===== config.mk =====
export PLATFORM = ihp-sg13g2
export DESIGN_NAME = ir_nec_tx
export DESIGN_NICKNAME = d
export VERILOG_FILES = /design/src/rtl/ir_nec_pkg.sv /design/src/rtl/ir_carrier_gen.sv /design/src/rtl/ir_nec.sv
export SDC_FILE = /design/constraint.sdc
export NUM_CORES = 1
export LEC_CHECK = 0
export BUFFER_PORTS_ARGS = -buffer_cell sg13g2_buf_4
export CAP_MARGIN = 0
export CELL_PAD_IN_SITES_DETAIL_PLACEMENT = 0
export CELL_PAD_IN_SITES_GLOBAL_PLACEMENT = 1
export CORE_MARGIN = 20
export CORE_UTILIZATION = 49
export DETAILED_ROUTE_END_ITERATION = 16
export PLACE_DENSITY = 0.94
export SYNTH_ARGS = -nofsm -noshare
export SYNTH_HDL_FRONTEND = slang
export SYNTH_HIERARCHICAL = 1
export SYNTH_SLANG_ARGS = --single-unit
export TNS_END_PERCENT = 10

===== constraint.sdc =====
create_clock -name i_clk -period 2.05 [get_ports i_clk]
set_input_delay 0.1025 -clock i_clk [delete_from_list [all_inputs] [get_ports i_clk]]
set_output_delay 0.1025 -clock i_clk [all_outputs]
set_load 0.01 [all_outputs]

===== src/rtl/ir_nec_pkg.sv =====
// Shared types and constants for the NEC infrared transmitter.
package ir_nec_pkg;

  typedef enum logic [2:0] {
    StIdle,
    StLeadMark,
    StLeadSpace,
    StBitMark,
    StBitSpace,
    StStopMark,
    StGap
  } nec_state_e;

  // Durations in NEC units (562.5 us each).
  localparam int unsigned LEAD_MARK_U  = 16;
  localparam int unsigned LEAD_SPACE_U = 8;
  localparam int unsigned REP_SPACE_U  = 4;
  localparam int unsigned ONE_SPACE_U  = 3;
  localparam int unsigned BIT_U        = 1;

  // Defaults for a 50 MHz clock.
  localparam int unsigned UNIT_CYC_DEF     = 28125;
  localparam int unsigned CARRIER_HALF_DEF = 658;

  // True for states during which the IR envelope is asserted.
  function automatic logic is_mark(input nec_state_e s);
    return (s == StLeadMark) || (s == StBitMark) || (s == StStopMark);
  endfunction

endpackage


===== src/rtl/ir_carrier_gen.sv =====
// 38 kHz carrier: half-period counter plus toggle, restartable so every mark
// begins with a full high half-period. Output is the registered, gated carrier.
module ir_carrier_gen
  import ir_nec_pkg::*;
#(
  parameter int unsigned CARRIER_HALF = CARRIER_HALF_DEF
) (
  input  logic i_clk,
  input  logic rst_n,
  input  logic i_restart,
  input  logic i_gate,
  output logic o_led
);

  localparam int unsigned CntW = (CARRIER_HALF > 1) ? $clog2(CARRIER_HALF) : 1;

  logic [CntW-1:0] r_cnt;
  logic [CntW-1:0] w_cnt_d;
  logic            r_phase;
  logic            w_phase_d;
  logic            r_led;

  // Next phase/count; restart forces the high half to begin on this edge.
  always_comb begin
    w_cnt_d   = r_cnt + CntW'(1);
    w_phase_d = r_phase;
    if (i_restart) begin
      w_cnt_d   = '0;
      w_phase_d = 1'b1;
    end else if (r_cnt == CntW'(CARRIER_HALF - 1)) begin
      w_cnt_d   = '0;
      w_phase_d = ~r_phase;
    end
  end

  // Carrier state and gated LED register.
  always_ff @(posedge i_clk or negedge rst_n) begin
    if (!rst_n) begin
      r_cnt   <= '0;
      r_phase <= 1'b0;
      r_led   <= 1'b0;
    end else begin
      r_cnt   <= w_cnt_d;
      r_phase <= w_phase_d;
      r_led   <= i_gate & w_phase_d;
    end
  end

  assign o_led = r_led;

endmodule


===== src/rtl/ir_nec.sv =====
// NEC IR transmitter: leader, 32 pulse-distance bits LSB first, stop mark and
// inter-frame gap, or the short repeat code. All outputs are registered.
module ir_nec_tx
  import ir_nec_pkg::*;
#(
  parameter int unsigned UNIT_CYC     = UNIT_CYC_DEF,
  parameter int unsigned CARRIER_HALF = CARRIER_HALF_DEF,
  parameter int unsigned MODULATE     = 1,
  parameter int unsigned GAP_UNITS    = 72
) (
  input  logic        i_clk,
  input  logic        rst_n,
  input  logic        i_start,
  input  logic        i_repeat_req,
  input  logic [31:0] i_data,
  output logic        o_busy,
  output logic        o_done,
  output logic        o_ir_mark,
  output logic        o_ir_led,
  output logic        o_ir_rxd_loop
);

  localparam int unsigned CycW = (UNIT_CYC > 1) ? $clog2(UNIT_CYC) : 1;

  nec_state_e      r_state, w_state_d;
  logic [CycW-1:0] r_cyc, w_cyc_d;
  logic [6:0]      r_units, w_units_d;
  logic [4:0]      r_bit, w_bit_d;
  logic [31:0]     r_shift, w_shift_d;
  logic            r_rep, w_rep_d;
  logic            r_busy, r_done, r_mark, r_rxd;

  logic [6:0]      w_dur;
  logic            w_unit_end;
  logic            w_state_end;
  logic            w_mark_d;
  logic            w_done_d;
  logic            w_carrier_led;

  // Length of the current state in units.
  always_comb begin
    w_dur = 7'd1;
    case (r_state)
      StLeadMark:  w_dur = 7'(LEAD_MARK_U);
      StLeadSpace: w_dur = r_rep ? 7'(REP_SPACE_U) : 7'(LEAD_SPACE_U);
      StBitMark:   w_dur = 7'(BIT_U);
      StBitSpace:  w_dur = r_shift[0] ? 7'(ONE_SPACE_U) : 7'(BIT_U);
      StStopMark:  w_dur = 7'(BIT_U);
      StGap:       w_dur = 7'(GAP_UNITS);
      default:     w_dur = 7'd1;
    endcase
  end

  assign w_unit_end  = (r_cyc == CycW'(UNIT_CYC - 1));
  assign w_state_end = w_unit_end && (r_units == (w_dur - 7'd1));

  // Next-state, counters and shift register.
  always_comb begin
    w_state_d = r_state;
    w_cyc_d   = r_cyc + CycW'(1);
    w_units_d = r_units;
    w_bit_d   = r_bit;
    w_shift_d = r_shift;
    w_rep_d   = r_rep;
    if (r_state == StIdle) begin
      w_cyc_d   = '0;
      w_units_d = '0;
      w_bit_d   = '0;
      if (i_start) begin
        w_state_d = StLeadMark;
        w_shift_d = i_data;
        w_rep_d   = 1'b0;
      end else if (i_repeat_req) begin
        w_state_d = StLeadMark;
        w_rep_d   = 1'b1;
      end
    end else begin
      if (w_unit_end) begin
        w_cyc_d   = '0;
        w_units_d = r_units + 7'd1;
      end
      if (w_state_end) begin
        w_units_d = '0;
        case (r_state)
          StLeadMark:  w_state_d = StLeadSpace;
          StLeadSpace: w_state_d = r_rep ? StStopMark : StBitMark;
          StBitMark:   w_state_d = StBitSpace;
          StBitSpace: begin
            w_shift_d = {1'b0, r_shift[31:1]};
            w_bit_d   = r_bit + 5'd1;
            w_state_d = (r_bit == 5'd31) ? StStopMark : StBitMark;
          end
          StStopMark:  w_state_d = StGap;
          StGap:       w_state_d = StIdle;
          default:     w_state_d = StIdle;
        endcase
      end
    end
  end

  assign w_mark_d = is_mark(w_state_d);
  // done lands on the final gap cycle, so it is decoded from next-cycle values.
  assign w_done_d = (w_state_d == StGap) && (w_units_d == 7'(GAP_UNITS - 1)) &&
                    (w_cyc_d == CycW'(UNIT_CYC - 1));

  // State, datapath and registered outputs.
  always_ff @(posedge i_clk or negedge rst_n) begin
    if (!rst_n) begin
      r_state <= StIdle;
      r_cyc   <= '0;
      r_units <= '0;
      r_bit   <= '0;
      r_shift <= '0;
      r_rep   <= 1'b0;
      r_busy  <= 1'b0;
      r_done  <= 1'b0;
      r_mark  <= 1'b0;
      r_rxd   <= 1'b1;
    end else begin
      r_state <= w_state_d;
      r_cyc   <= w_cyc_d;
      r_units <= w_units_d;
      r_bit   <= w_bit_d;
      r_shift <= w_shift_d;
      r_rep   <= w_rep_d;
      r_busy  <= (w_state_d != StIdle);
      r_done  <= w_done_d;
      r_mark  <= w_mark_d;
      r_rxd   <= ~w_mark_d;
    end
  end

  // Marks never follow marks directly, so a rising envelope marks every mark entry.
  ir_carrier_gen #(
    .CARRIER_HALF(CARRIER_HALF)
  ) u_carrier (
    .i_clk    (i_clk),
    .rst_n    (rst_n),
    .i_restart(w_mark_d & ~r_mark),
    .i_gate   (w_mark_d),
    .o_led    (w_carrier_led)
  );

  assign o_busy        = r_busy;
  assign o_done        = r_done;
  assign o_ir_mark     = r_mark;
  assign o_ir_led      = (MODULATE != 0) ? w_carrier_led : r_mark;
  assign o_ir_rxd_loop = r_rxd;

endmodule


==> Word level (Yosys, flattened, before mapping) <==
Index checks and enable logic that the tools add are counted.
{ "classes": {"n_mux": 28, "eq_ne": 17, "bitwise_logic": 5, "add_sub_neg": 5, "reduce_logical": 13} }
{ "op_table": {"columns": ["op", "count"], "rows": [
  ["two-way mux 32 bit", 4],
  ["equality test 15 bit (second input constant)", 2],
  ["two-way mux 15 bit", 2],
  ["one-hot mux 7 bit (4 select lines)", 1],
  ["two-way mux 7 bit", 3],
  ["two-way mux 10 bit", 2],
  ["two-way mux 3 bit", 6],
  ["adder 15 x 1 -> 15 bit (second input constant)", 1],
  ["equality test 3 bit (second input constant)", 5],
  ["two-way mux 5 bit", 3],
  ["one-hot mux 3 bit (5 select lines)", 1],
  ["adder 10 x 1 -> 10 bit (second input constant)", 1],
  ["equality test 10 bit (second input constant)", 1],
  ["equality test 3 x 2 -> 1 bit (second input constant)", 3],
  ["adder 7 x 1 -> 7 bit (second input constant)", 1],
  ["equality test 7 bit", 1],
  ["equality test 7 bit (second input constant)", 1],
  ["subtractor 7 x 1 -> 7 bit (second input constant)", 1],
  ["equality test 3 x 1 -> 1 bit (second input constant)", 2],
  ["nonzero test 2 bit", 3],
  ["adder 5 x 1 -> 5 bit (second input constant)", 1],
  ["equality test 5 bit (second input constant)", 1],
  ["two-way mux 1 bit", 4],
  ["two-way mux 4 bit", 1],
  ["10 further kinds", 17]
]} }
{ "totals": {"ff_bits": 79, "inputBits": 36, "output_inout_bits": 5} }

==> Longest topological paths before layout <==
Gate-level depths: netlist of run 1.
{ "logic_depth": {"word_depth": 13, "mapped_depth": 12, "depth_no_buf": 10} }

==> Hierarchy <==
Netlist of run 1, hierarchy kept.
{ "by_module_without_submodules": {"columns": ["module", "instances", "area_each_um2", "cells_each"], "rows": [
  ["ir_nec_tx", 1, 6716.7, 357],
  ["ir_carrier_gen", 1, 1081.4, 57]
]} }

==> Worst setup path after synthesis of run 1 <==
No wires, ideal clock.
{ "synth_timing": {"kind": "reg2reg", "startpoint": "register r_state[1]", "endpoint": "register u_carrier.r_cnt[1]", "synth_period_minus_slack_ns": 1.634, "path_stages_with_launch": 11, "path_slack_ns": 0.416, "n_path_buf": 2, "arrival_time_ns": 1.494, "t_required_ns": 1.910, "setup_ns": 0.140, "path_cell_list": "dfrbpq_1 -> nor2b_2 -> nand3_1 -> a21o_1 -> a221oi_1 -> buf_2 -> a21oi_1 -> a21oi_1 -> and3_1 -> buf_1 -> a221oi_1"} }
{ "synth_between": {"elab_chain_len": 12, "word_cells_on_any_way": 23, "cone_classes": "add/sub (1); eq/ne (10); mux (7); bitwise (1); reduce/logical (4)"} }
{ "synth_lines": {"columns": ["item", "line", "source"], "rows": [
  ["start, declared", "ir_nec.sv:25", "nec_state_e r_state, w_state_d;"],
  ["start signal, assigned", "ir_nec.sv:109", "r_state <= StIdle;"],
  ["start signal, assigned", "ir_nec.sv:120", "r_state <= w_state_d;"],
  ["equality test 3 bit, or another cell as far along", "ir_nec.sv:43", "case (r_state)"],
  ["one-hot mux 7 bit (4 select lines)", "ir_nec.sv:43", null],
  ["subtractor 7 x 1 -> 7 bit", "ir_nec.sv:55", "assign w_state_end = w_unit_end && (r_units == (w_dur - 7'd1));"],
  ["equality test 7 bit", "ir_nec.sv:55", null],
  ["logical AND 1 bit", "ir_nec.sv:55", null],
  ["two-way mux 3 bit", "ir_nec.sv:82", "if (w_state_end) begin"],
  ["two-way mux 3 bit *", "ir_nec.sv:65", "if (r_state == StIdle) begin"],
  ["equality test 3 x 1 -> 1 bit / equality test 3 x 2 -> 1 bit (equally long branches)", "ir_nec_pkg.sv:27", "return (s == StLeadMark) || (s == StBitMark) || (s == StStopMark);"],
  ["logical OR 1 bit", "ir_nec_pkg.sv:27", null],
  ["logical OR 1 bit *", "ir_nec_pkg.sv:27", null],
  ["bitwise AND 1 bit *", "ir_nec.sv:139", ".i_restart(w_mark_d & ~r_mark),"],
  ["two-way mux 10 bit *", "ir_carrier_gen.sv:27", "if (i_restart) begin"],
  ["via u_carrier.w_cnt_d[1]", "ir_carrier_gen.sv:18", "logic [CntW-1:0] w_cnt_d;"],
  ["end signal, assigned", "ir_carrier_gen.sv:43", "r_cnt <= w_cnt_d;"],
  ["end, declared", "ir_carrier_gen.sv:17", "logic [CntW-1:0] r_cnt;"]
]} }
The timed path passes the listed nets; every way through them passes the cells marked *.
A chain may end at the register's enable or synchronous reset.

==> Final worst setup path of run 1 <==
{ "layout_timing": {"startpoint": "register r_state[0]", "endpoint": "register u_carrier.r_led (netlist: u_carrier/o_led)"} }
{ "layout_between": {"elab_chain_len": 13, "word_cells_on_any_way": 24, "cone_classes": "add/sub (1); eq/ne (10); mux (7); bitwise (2); reduce/logical (4)"} }
{ "layout_lines": {"columns": ["item", "line", "source"], "rows": [
  ["equality test 3 bit, or another cell as far along", "ir_nec.sv:43", null],
  ["one-hot mux 7 bit (4 select lines)", "ir_nec.sv:43", null],
  ["subtractor 7 x 1 -> 7 bit", "ir_nec.sv:55", null],
  ["equality test 7 bit", "ir_nec.sv:55", null],
  ["logical AND 1 bit", "ir_nec.sv:55", null],
  ["two-way mux 3 bit", "ir_nec.sv:82", null],
  ["two-way mux 3 bit *", "ir_nec.sv:65", null],
  ["equality test 3 x 1 -> 1 bit / equality test 3 x 2 -> 1 bit (equally long branches)", "ir_nec_pkg.sv:27", null],
  ["logical OR 1 bit", "ir_nec_pkg.sv:27", null],
  ["logical OR 1 bit *", "ir_nec_pkg.sv:27", null],
  ["bitwise AND 1 bit", "ir_nec.sv:139", null],
  ["two-way mux 1 bit", "ir_carrier_gen.sv:27", null],
  ["bitwise AND 1 bit *", "ir_carrier_gen.sv:45", "r_led <= i_gate & w_phase_d;"],
  ["end signal, assigned", "ir_carrier_gen.sv:45", null],
  ["end, declared", "ir_carrier_gen.sv:21", "logic r_led;"]
]} }
Every way passes the cells marked *; elsewhere a longest branch is shown, timed or not.

==> impl_metrics.ini, run 1 <==
[global_route]
overflow = 0
grt_pass1_vias = 3291
grt_antenna_before_repair = 0
grt_usage_pct = 6.222
grt_max_degree = 17
grt_pass1_wl_mm = 20.27

[timing]
fmax_mhz = 528.0
fin_skew_ns = 0.004391
drv_fanout = 1
final-setup-viol-count = 0
fin_tns_setup_ns = 0
hold-worst-slack_ns = 0.06411
slew_viol_final = 0
fin_crit_sh_pct = 92.38
hold_viol_final = 0
relSlewSlack_pct = 86.23
rsz0062_at_grt = false
timing.final.crit_period_ns = 1.894
worst_pin_slew_ns = 0.3453

[worst_setup_path]
crit_fanout = 7
crit_path_frequent_cell = a221oi_1
crit_path_end_kind = flop
path_delay_family = simple AND/OR/NAND/NOR gates
path_cells = buf_2 -> nor2b_2 -> nand3_1 -> a21o_1 -> a221oi_1 -> buf_1 -> and2_1 -> a221oi_1 -> and3_2 -> or2_1 -> o21ai_1 -> nor3_1
worst-setup-path-type = reg2reg
arrival_ns = 2.11
critPathLaunchType = flop
crit_buf_inv = 2
crit_required_ns = 2.27
cpPeakStageDelay_ns = 0.22
slowest_stage = dfrbpq_1

[floorplanning]
rows = 32
start_util_pct = 51.26
die_area_mm2 = 0.02761
num_tap_cells = 0
die_h_um = 166.2
ios = 41
core_area_mm2 = 0.01521
die-width_um = 166.2

[synth]
ys_seq_area_share_pct = 49.63
ys_ff_latch = 79
yosysTopAreaCell = dfrbpq_1
yosysWarningCount = 4
syn_nets = 450
syn_area_mm2 = 0.007798
ys_top_cells_by_area = dfrbpq_1, mux2_1, nor2_1
synthesis.area_per_instance_um2 = 18.84
yosys.area.top_type_share_pct = 49.63
synth_cell_types = 34
ys.flop_type = dfrbpq_1
synth_cells = 414

[clocking]
cts.sinks = 79
root_buffer = buf_4
htreeDepth = 4
insertion_delay_ns = 0.33
postCtsSetupBuffers = 0
path_clk_slew_ns = 0.03
cts_made_buffers = 17
clk_path_buf_depth = 2
cts_tree = built

[power]
leakage_nw = 458.3
ir_drop_v = 0.007885
totalPowerFinal_mw = 3.148
powerDensity_mw_per_mm2 = 356.4

[layout]
nFillCells = 769
area_growth_pct = 13.29
multi_input_area_mm2 = 0.003545
nets = 532
antenna_cells = 0
drive_above_1_share_pct = 14.14
regArea_mm2 = 0.003870
finalCoreUtilization_pct = 58.07
finalNonFillerCells = 495

[drt]
wl_metal4_um = 235
drc = 0
wl_metal2_mm = 6.830
postRouteAntennaNets = 0
viasPerCell = 6.400
dr_wl_metal3_mm = 5.380
wl_mm = 12.45
vias = 3168
initialDrtViolationCount = 97
drt-wirelength-per-cell_um = 25.14
drtPass1Iterations = 4
top_layer = Metal4

[placement]
dp_hpwl_mm = 9.772
place_congestion = 0.5053
portBuffers = 40
dpl.cell_count = 475

[run]
cap_violations = 0

[worst_hold_path]
hp-class = in2reg

[outcome]
status = finished with violations
violations = max-fanout violations
logic make-up after synthesis:
| logic type | after synthesis | synth area share (%) |
|---|---|---|
| buffers and inverters | 35 | 4.909 |
| xor gates and xnor gates | 28 | 5.212 |
| DFF | 79 | 49.63 |
| and+or+nand+nor | 162 | 19.08 |
| AOI/OAI and AO/OA | 44 | 5.814 |
| muxes | 66 | 15.36 |
where the power goes:
| group | total [mW] | switching [mW] | internal, mW |
|---|---|---|---|
| registers | 2.07 | 0.0103 | 2.06 |
| logic | 0.0988 | 0.0368 | 0.0620 |
| clock network | 0.977 | 0.388 | 0.589 |
cells in the mapped netlist (8+ instances only):
cell type   n
nand4_1     8
inv_1      16
nand2_1    25
mux2_1     66
xor2_1     14
nor3_1     13
xnor2_1    14
buf_1      11
dfrbpq_1   79
nor2_1     41
o21ai_1    16
nand3_1    23
and2_1      9
nand2b_1   11
a21oi_1    13
registers in the layout (all words and copies together) (netlist names), 3 cells and up:
signal and count:
r_shift 32, r_units 7, u_carrier/r_cnt 10, r_cyc 15, r_state 3, r_bit 5
placed cells by master (no fill, tap or decap), types with 5 or more instances in the layout:
cell type,n
dfrbpq_1,79
mux2_1,66
buf_4,42
nor2_1,41
buf_1,34
nand2_1,25
nand3_1,23
inv_1,17
buf_8,17
o21ai_1,16
xnor2_1,14
xor2_1,14
nor3_1,13
a21oi_1,13
nand2b_1,11
and2_1,9
nand4_1,8
a221oi_1,6
a22oi_1,6
and3_1,5
final cells by class:
type | instances | share of cell area [%]
clock buffers | 17 | 4.436
clock inverters | 1 | 0.06161
inverters | 16 | 0.9858
multi-input cells | 300 | 40.13
flip-flops and latches | 79 | 43.81
repair buffers | 82 | 10.58
worst paths after layout:
path | start | to | cells past startpoint | slack (ns)
worst min register to register | u_carrier/r_cnt[0]$_DFF_PN0_ | u_carrier/r_cnt[0]$_DFF_PN0_ | 1 | 0.32
min in group asynchronous | rst_n | r_shift[24]$_DFFE_PN0P_ | 2 | 0.12
max in group asynchronous | rst_n | r_units[4]$_DFF_PN0_ | 4 | 1.41
worst min-delay path | i_data[4] | r_shift[4]$_DFFE_PN0P_ | 3 | 0.06
worst max register to register | r_state[0]$_DFF_PN0_ | u_carrier/o_led$_DFF_PN0_ | 12 | 0.16
worst max-delay path | r_state[0]$_DFF_PN0_ | u_carrier/o_led$_DFF_PN0_ | 12 | 0.16
layer usage:
layer / track usage [%] / vias to the layer above
Metal1: - / 1675
Metal2: 15.82 / 1438
Metal3: 9.779 / 55
Metal4: 0 / 0
Metal5: 0 / -
tightest hold or removal path: stages:
cell	delay, ns
buf_4	0.06
mux2_1	0.09
mux2_1	0.08
through the flow:
stage | area (um2) | worst slack [ns]
floorplan | 7798 | 0.4160
global placement | 8404 | 0.2345
detailed placement | 8404 | 0.1751
CTS | 8834 | 0.1633
global route | 8834 | 0.01689
finish | 8834 | 0.1561
what timing repair did:
item,in CTS,in global routing
resized for setup,0,1
hold buffers,2,0
endpoints found under the hold margin,1,0
setup endpoints to repair,0,1
Power figures use the tool's default switching activity.
==> inputs of run 2 (changes only) <==
- ABC_AREA: default -> 1
- CORE_UTILIZATION: 49 -> 47
==> run 2 against run 1 <==
Compared with the run above:
- via count up 15%
- clock power up 0.9%
- global-route usage up 0.31 points
- fmax up 7.9%
- hold slack worse by 0.037 ns
- count of clock-buffer cells in the layout unchanged
- the flow still finishes with violations (max-fanout violations)
- highest routed layer unchanged
- largest power group unchanged
- first-iteration DRC count up 120%
==> impl_metrics.ini, run 2 <==
[drt]
top_layer = Metal4
drt-wirelength-per-cell_um = 21.52
wl_metal2_mm = 7.128
postRouteAntennaNets = 0
initialDrtViolationCount = 212
wl_mm = 13.21
viasPerCell = 5.941
drtPass1Iterations = 4
wl_metal4_um = 376
vias = 3648
drc = 0
dr_wl_metal3_mm = 5.707

[floorplanning]
die_h_um = 167.9
ios = 41
die_area_mm2 = 0.02818
core_area_mm2 = 0.01593
num_tap_cells = 0
die-width_um = 167.9
start_util_pct = 48.26
rows = 33

[layout]
largest_reg_flops = 32
drive_above_1_share_pct = 13.84
finalNonFillerCells = 614
top_register = r_shift
reg_top3 = r_shift x32, r_cyc x15, u_carrier/r_cnt x10
nets = 651
area_growth_pct = 15.53
antenna_cells = 0
mostFrequentLayoutCell = dfrbpq_1
finalCoreUtilization_pct = 55.75
mostFrequentLayoutCells = dfrbpq_1, nor2_1, a21oi_1

[clocking]
path_clk_slew_ns = 0.03
cts_made_buffers = 17
root_buffer = buf_4
cts_tree = built
insertion_delay_ns = 0.33
clk_path_buf_depth = 2
cts.sinks = 79
cts_resized = 0
htreeDepth = 4

[synth]
syn_nets = 558
synthTopCellsByCount = dfrbpq_1, nor2_1, a21oi_1
synth_cells = 522
synthesis.area_per_instance_um2 = 14.72
yosysTopAreaCell = dfrbpq_1
yosysWarningCount = 4
yosys.area.top_type_share_pct = 50.35
ys_ff_latch = 79
synth_most_common_cell = dfrbpq_1
ys_top_cells_by_area = dfrbpq_1, a21oi_1, nor2_1
ys.flop_type = dfrbpq_1
ys_seq_area_share_pct = 50.35
syn_area_mm2 = 0.007686
synth_cell_types = 28

[global_route]
grt_max_degree = 17
grt_pass1_wl_mm = 21.74
grt_usage_pct = 6.531
grt_antenna_before_repair = 0
grt_pass1_vias = 3696
overflow = 0

[worst_setup_path]
crit_path_frequent_cell = nor2_2
path_delay_family = simple AND/OR/NAND/NOR gates
crit_fanout = 6
crit_buf_inv = 1
arrival_ns = 1.97
cpPeakStageDelay_ns = 0.25
critPathLaunchType = flop
worst-setup-path-type = reg2reg
crit_path_end_kind = flop
slowest_stage = nand4_1
crit_required_ns = 2.26
path_cells = nand2_2 -> nor2_2 -> nand4_1 -> nor2_2 -> nand2_2 -> inv_2 -> nand3_1 -> xnor2_1 -> nand2_1 -> nor2b_1 -> nand2_1 -> nor2_2

[timing]
rsz0062_at_grt = false
drv_fanout = 1
hold_viol_final = 0
hold-worst-slack_ns = 0.02669
fin_skew_ns = 0.009128
slew_viol_final = 0
fmax_mhz = 569.5
final-setup-viol-count = 0
worst_pin_slew_ns = 0.2459
relSlewSlack_pct = 90.19
fin_tns_setup_ns = 0
fin_crit_sh_pct = 85.65
timing.final.crit_period_ns = 1.756

[outcome]
violations = max-fanout violations
status = finished with violations

[run]
cap_violations = 0

[worst_hold_path]
hp-class = in2reg

[power]
ir_drop_v = 0.003654
powerDensity_mw_per_mm2 = 356.4
leakage_nw = 485.5

[placement]
place_congestion = 0.5215
dpl.cell_count = 585
dp_hpwl_mm = 10.24
portBuffers = 40
run 2: changes by cell type after synthesis, moves of 8 or more:
cell     change
nor2b_1     +35
xor2_1      -13
a21oi_1     +61
nand2_2      +8
mux2_1      -65
nand2_1     +41
nor2_1      +37
inv_1       +38
nor2_2      +10
run 2: worst reg2reg max path, delay by kind of cell (launching register included):
family                    cells  stage delay, ns
and+or+nand+nor              10            1.19
xor gates and xnor gates      1            0.18
DFF                           1            0.23
buffers and inverters         1            0.05
run 2: worst paths after layout:
check / cells past startpoint / start / end / slack, ns
worst max register to register: 12 / r_cyc[0]$_DFF_PN0_ / o_done$_DFF_PN0_ / 0.29
worst max-delay path: 12 / r_cyc[0]$_DFF_PN0_ / o_done$_DFF_PN0_ / 0.29
worst min register to register: 2 / u_carrier/r_cnt[2]$_DFF_PN0_ / u_carrier/r_cnt[2]$_DFF_PN0_ / 0.30
max in group asynchronous: 5 / rst_n / r_state[2]$_DFF_PN0_ / 1.06
worst min-delay path: 4 / i_data[11] / r_shift[11]$_DFFE_PN0P_ / 0.03
min in group asynchronous: 2 / rst_n / r_shift[16]$_DFFE_PN0P_ / 0.35
run 2: layout make-up:
cell class | count | area (um2)
clock inverters | 1 | 5.443
inverters | 56 | 308.4
fillers | 912 | 7047
repair buffers | 89 | 1027
clock buffers | 17 | 391.9
multi-input cells | 372 | 3277
flip-flops and latches | 79 | 3870
run 2: stage by stage:
step	cell area, um2	setup slack [ns]	total power [mW]
6_report	8880	0.2941	3.164
5_1_grt	8880	0.06630	3.252
4_1_cts	8742	0.2264	3.177
3_5_place_dp	8312	0.2119	2.185
3_3_place_gp	8312	0.3437	2.181
2_1_floorplan	7686	0.5172	2.118
run 2: logic make-up after synthesis:
group | count (synthesis) | share of synthesized area, %
compound gates | 88 | 10.46
simple gates | 274 | 30.24
mux | 1 | 0.2361
flops | 79 | 50.35
xor+xnor | 9 | 1.700
buf+inv | 71 | 7.011
run 2: routing by layer:
layer | vias up | track usage (%)
Metal5 | - | 0
Metal4 | 0 | 0
Metal3 | 69 | 10.23
Metal2 | 1650 | 16.65
Metal1 | 1929 | -
run 2: power breakdown:
group	internal, mW	switching [mW]	total, mW
clock network	0.589	0.397	0.986
logic	0.0703	0.0402	0.111
registers	2.06	0.0109	2.07
run 2: what timing repair did:
| item | 4_1_cts | 5_1_grt |
|---|---|---|
| hold buffers | 2 | 8 |
| setup buffers | 0 | 1 |
| setup endpoints to repair | 0 | 7 |
| hold endpoints to repair | 4 | 8 |
==> inputs of run 3 (changes only) <==
- CELL_PAD_IN_SITES_DETAIL_PLACEMENT: 0 -> default
- CELL_PAD_IN_SITES_GLOBAL_PLACEMENT: 1 -> default
- CORE_UTILIZATION: 47 -> 57
- PLACE_DENSITY: 0.94 -> 0.91
==> run 3 against run 2 <==
Compared with the run above:
- count of clock-buffer cells in the layout unchanged
- clock power is 2% lower
- critical path depth rose by 4
- the run still ends with max-fanout violations unresolved
==> impl_metrics.ini, run 3 (synthesis results as in run 2) <==
[outcome]
status = finished with violations
violations = max-fanout violations

[worst_setup_path]
crit_fanout = 6
path_cells = nand2_1 -> nor2_1 -> nand2_1 -> nor2_1 -> nand2_1 -> nor3_2 -> nand2_2 -> nand2_1 -> nand2_1 -> nor2_2 -> nor3_2 -> inv_1 -> nand2_1 -> inv_1 -> nand2_1 -> nor2b_2
crit_buf_inv = 2
cpPeakStageDelay_ns = 0.25
crit_path_end_kind = flop
crit_required_ns = 2.26
slowest_stage = dfrbpq_1
critPathLaunchType = flop
path_delay_family = simple AND/OR/NAND/NOR gates
crit_path_frequent_cell = nand2_1
worst-setup-path-type = reg2reg
arrival_ns = 2.01

[layout]
nets = 642
reg_top3 = r_shift x32, r_cyc x15, u_carrier/r_cnt x10
fin_area_mm2 = 0.008754
finalCoreUtilization_pct = 66.74
mostFrequentLayoutCell = dfrbpq_1
mostFrequentLayoutCells = dfrbpq_1, nor2_1, a21oi_1
regArea_mm2 = 0.003870
area_growth_pct = 13.90
antenna_cells = 0
multi_input_area_mm2 = 0.003284
finalNonFillerCells = 605
top_register = r_shift
largest_reg_flops = 32
nFillCells = 620
drive_above_1_share_pct = 14.71

[global_route]
grt_max_degree = 17
grt_use_metal4_pct = 0.4571
grt_pass1_vias = 3666
grt_pass1_wl_mm = 21.60
grt_antenna_before_repair = 0
grtUsagemetal2_pct = 20.48
top_usage_layer = Metal2
overflow = 0
grt_usage_pct = 7.669
grtUsagemetal3_pct = 10.96

[power]
powerDensity_mw_per_mm2 = 358.2
leakage_nw = 330.9
ir_drop_v = 0.003403
totalPowerFinal_mw = 3.136

[drt]
wl_mm = 13.31
drtPass1Iterations = 5
postRouteAntennaNets = 0
wl_metal2_mm = 7.245
wl_metal4_um = 772
viasPerCell = 6.119
drc = 0
drt-wirelength-per-cell_um = 22.00
dr_wl_metal3_mm = 5.290
vias = 3702
initialDrtViolationCount = 263

[clocking]
insertion_delay_ns = 0.33
cts.sinks = 79
root_buffer = buf_4
cts_made_buffers = 17
cts_tree = built
clk_path_buf_depth = 2
path_clk_slew_ns = 0.03
htreeDepth = 4

[floorplanning]
ios = 41
die_area_mm2 = 0.02437
die-width_um = 156.1
rows = 30
start_util_pct = 58.59
num_tap_cells = 0
die_h_um = 156.1
core_area_mm2 = 0.01312

[placement]
place_congestion = 0.5452
placed_cell_area_mm2 = 0.008301
dp_hpwl_mm = 10.52
portBuffers = 40
dpl.cell_count = 583

[timing]
fmax_mhz = 555.2
fin_crit_sh_pct = 87.86
slew_viol_final = 0
drv_fanout = 1
rsz0062_at_grt = false
timing.final.crit_period_ns = 1.801
final-setup-viol-count = 0
fin_skew_ns = 0.004690
worst_pin_slew_ns = 0.2640
hold_viol_final = 0
relSlewSlack_pct = 89.47
fin_tns_setup_ns = 0

[worst_hold_path]
hp-class = in2reg

[run]
cap_violations = 0
## run 3: timing repair
item / in CTS / in global routing
gates resized for setup: 0 / 1
hold buffers: 2 / 0
setup buffers: 0 / 2
endpoints found under the setup margin: 0 / 21
endpoints found under the hold margin: 3 / 0
## run 3: area by class of cell
cell class / count / share of cell area, %
Clock buffer: 17 / 4.477
Clock inverter: 1 / 0.06218
Inverter: 56 / 3.523
Multi-Input combinational cell: 372 / 37.51
Sequential cell: 79 / 44.21
Timing Repair Buffer: 80 / 10.22
## run 3: path summary, 6_finish.rpt
kind                                              start                      endpoint  slack (ns)  depth (start not counted)
min                                          i_data[18]       r_shift[18]$_DFFE_PN0P_        0.03                          4
max                                 r_cyc[11]$_DFF_PN0_  u_carrier/r_cnt[9]$_DFF_PN0_        0.25                         16
min reg2reg                u_carrier/r_cnt[2]$_DFF_PN0_  u_carrier/r_cnt[2]$_DFF_PN0_        0.31                          2
min in group asynchronous                         rst_n        r_shift[9]$_DFFE_PN0P_        0.32                          2
max reg2reg                         r_cyc[11]$_DFF_PN0_  u_carrier/r_cnt[9]$_DFF_PN0_        0.25                         16
max in group asynchronous                         rst_n          r_units[1]$_DFF_PN0_        1.06                          5
## run 3: worst register-to-register path: stages, from the launching register on
cell and delay, ns:
dfrbpq_1 0.25, nand2_1 0.07, nor2_1 0.08, nand2_1 0.08, nor2_1 0.12, nand2_1 0.09
nor3_2 0.15, nand2_2 0.11, nand2_1 0.06, nand2_1 0.11, nor2_2 0.12, nor3_2 0.09
inv_1 0.08, nand2_1 0.11, inv_1 0.06, nand2_1 0.06, nor2b_2 0.04
## run 3: where the power goes
group          switching (mW)  internal, mW
clock network           0.377         0.589
registers              0.0111          2.06
logic                  0.0392        0.0623
total                   0.427          2.71
## run 3: per-layer routing
metal / share of wire [%] / vias to the layer above
Metal5: 0.038 / -
Metal4: 5.8 / 2
Metal3: 40 / 126
Metal2: 54 / 1656
Metal1: - / 1918
## run 3: stage by stage
step | hold slack [ns] | setup slack, ns
floorplan | 0.1995 | 0.5172
global placement | 0.2748 | 0.2503
detailed placement | 0.2785 | 0.1636
CTS | 0.01010 | 0.1616
global route | 0.002416 | 0.03342
finish | 0.02672 | 0.2488
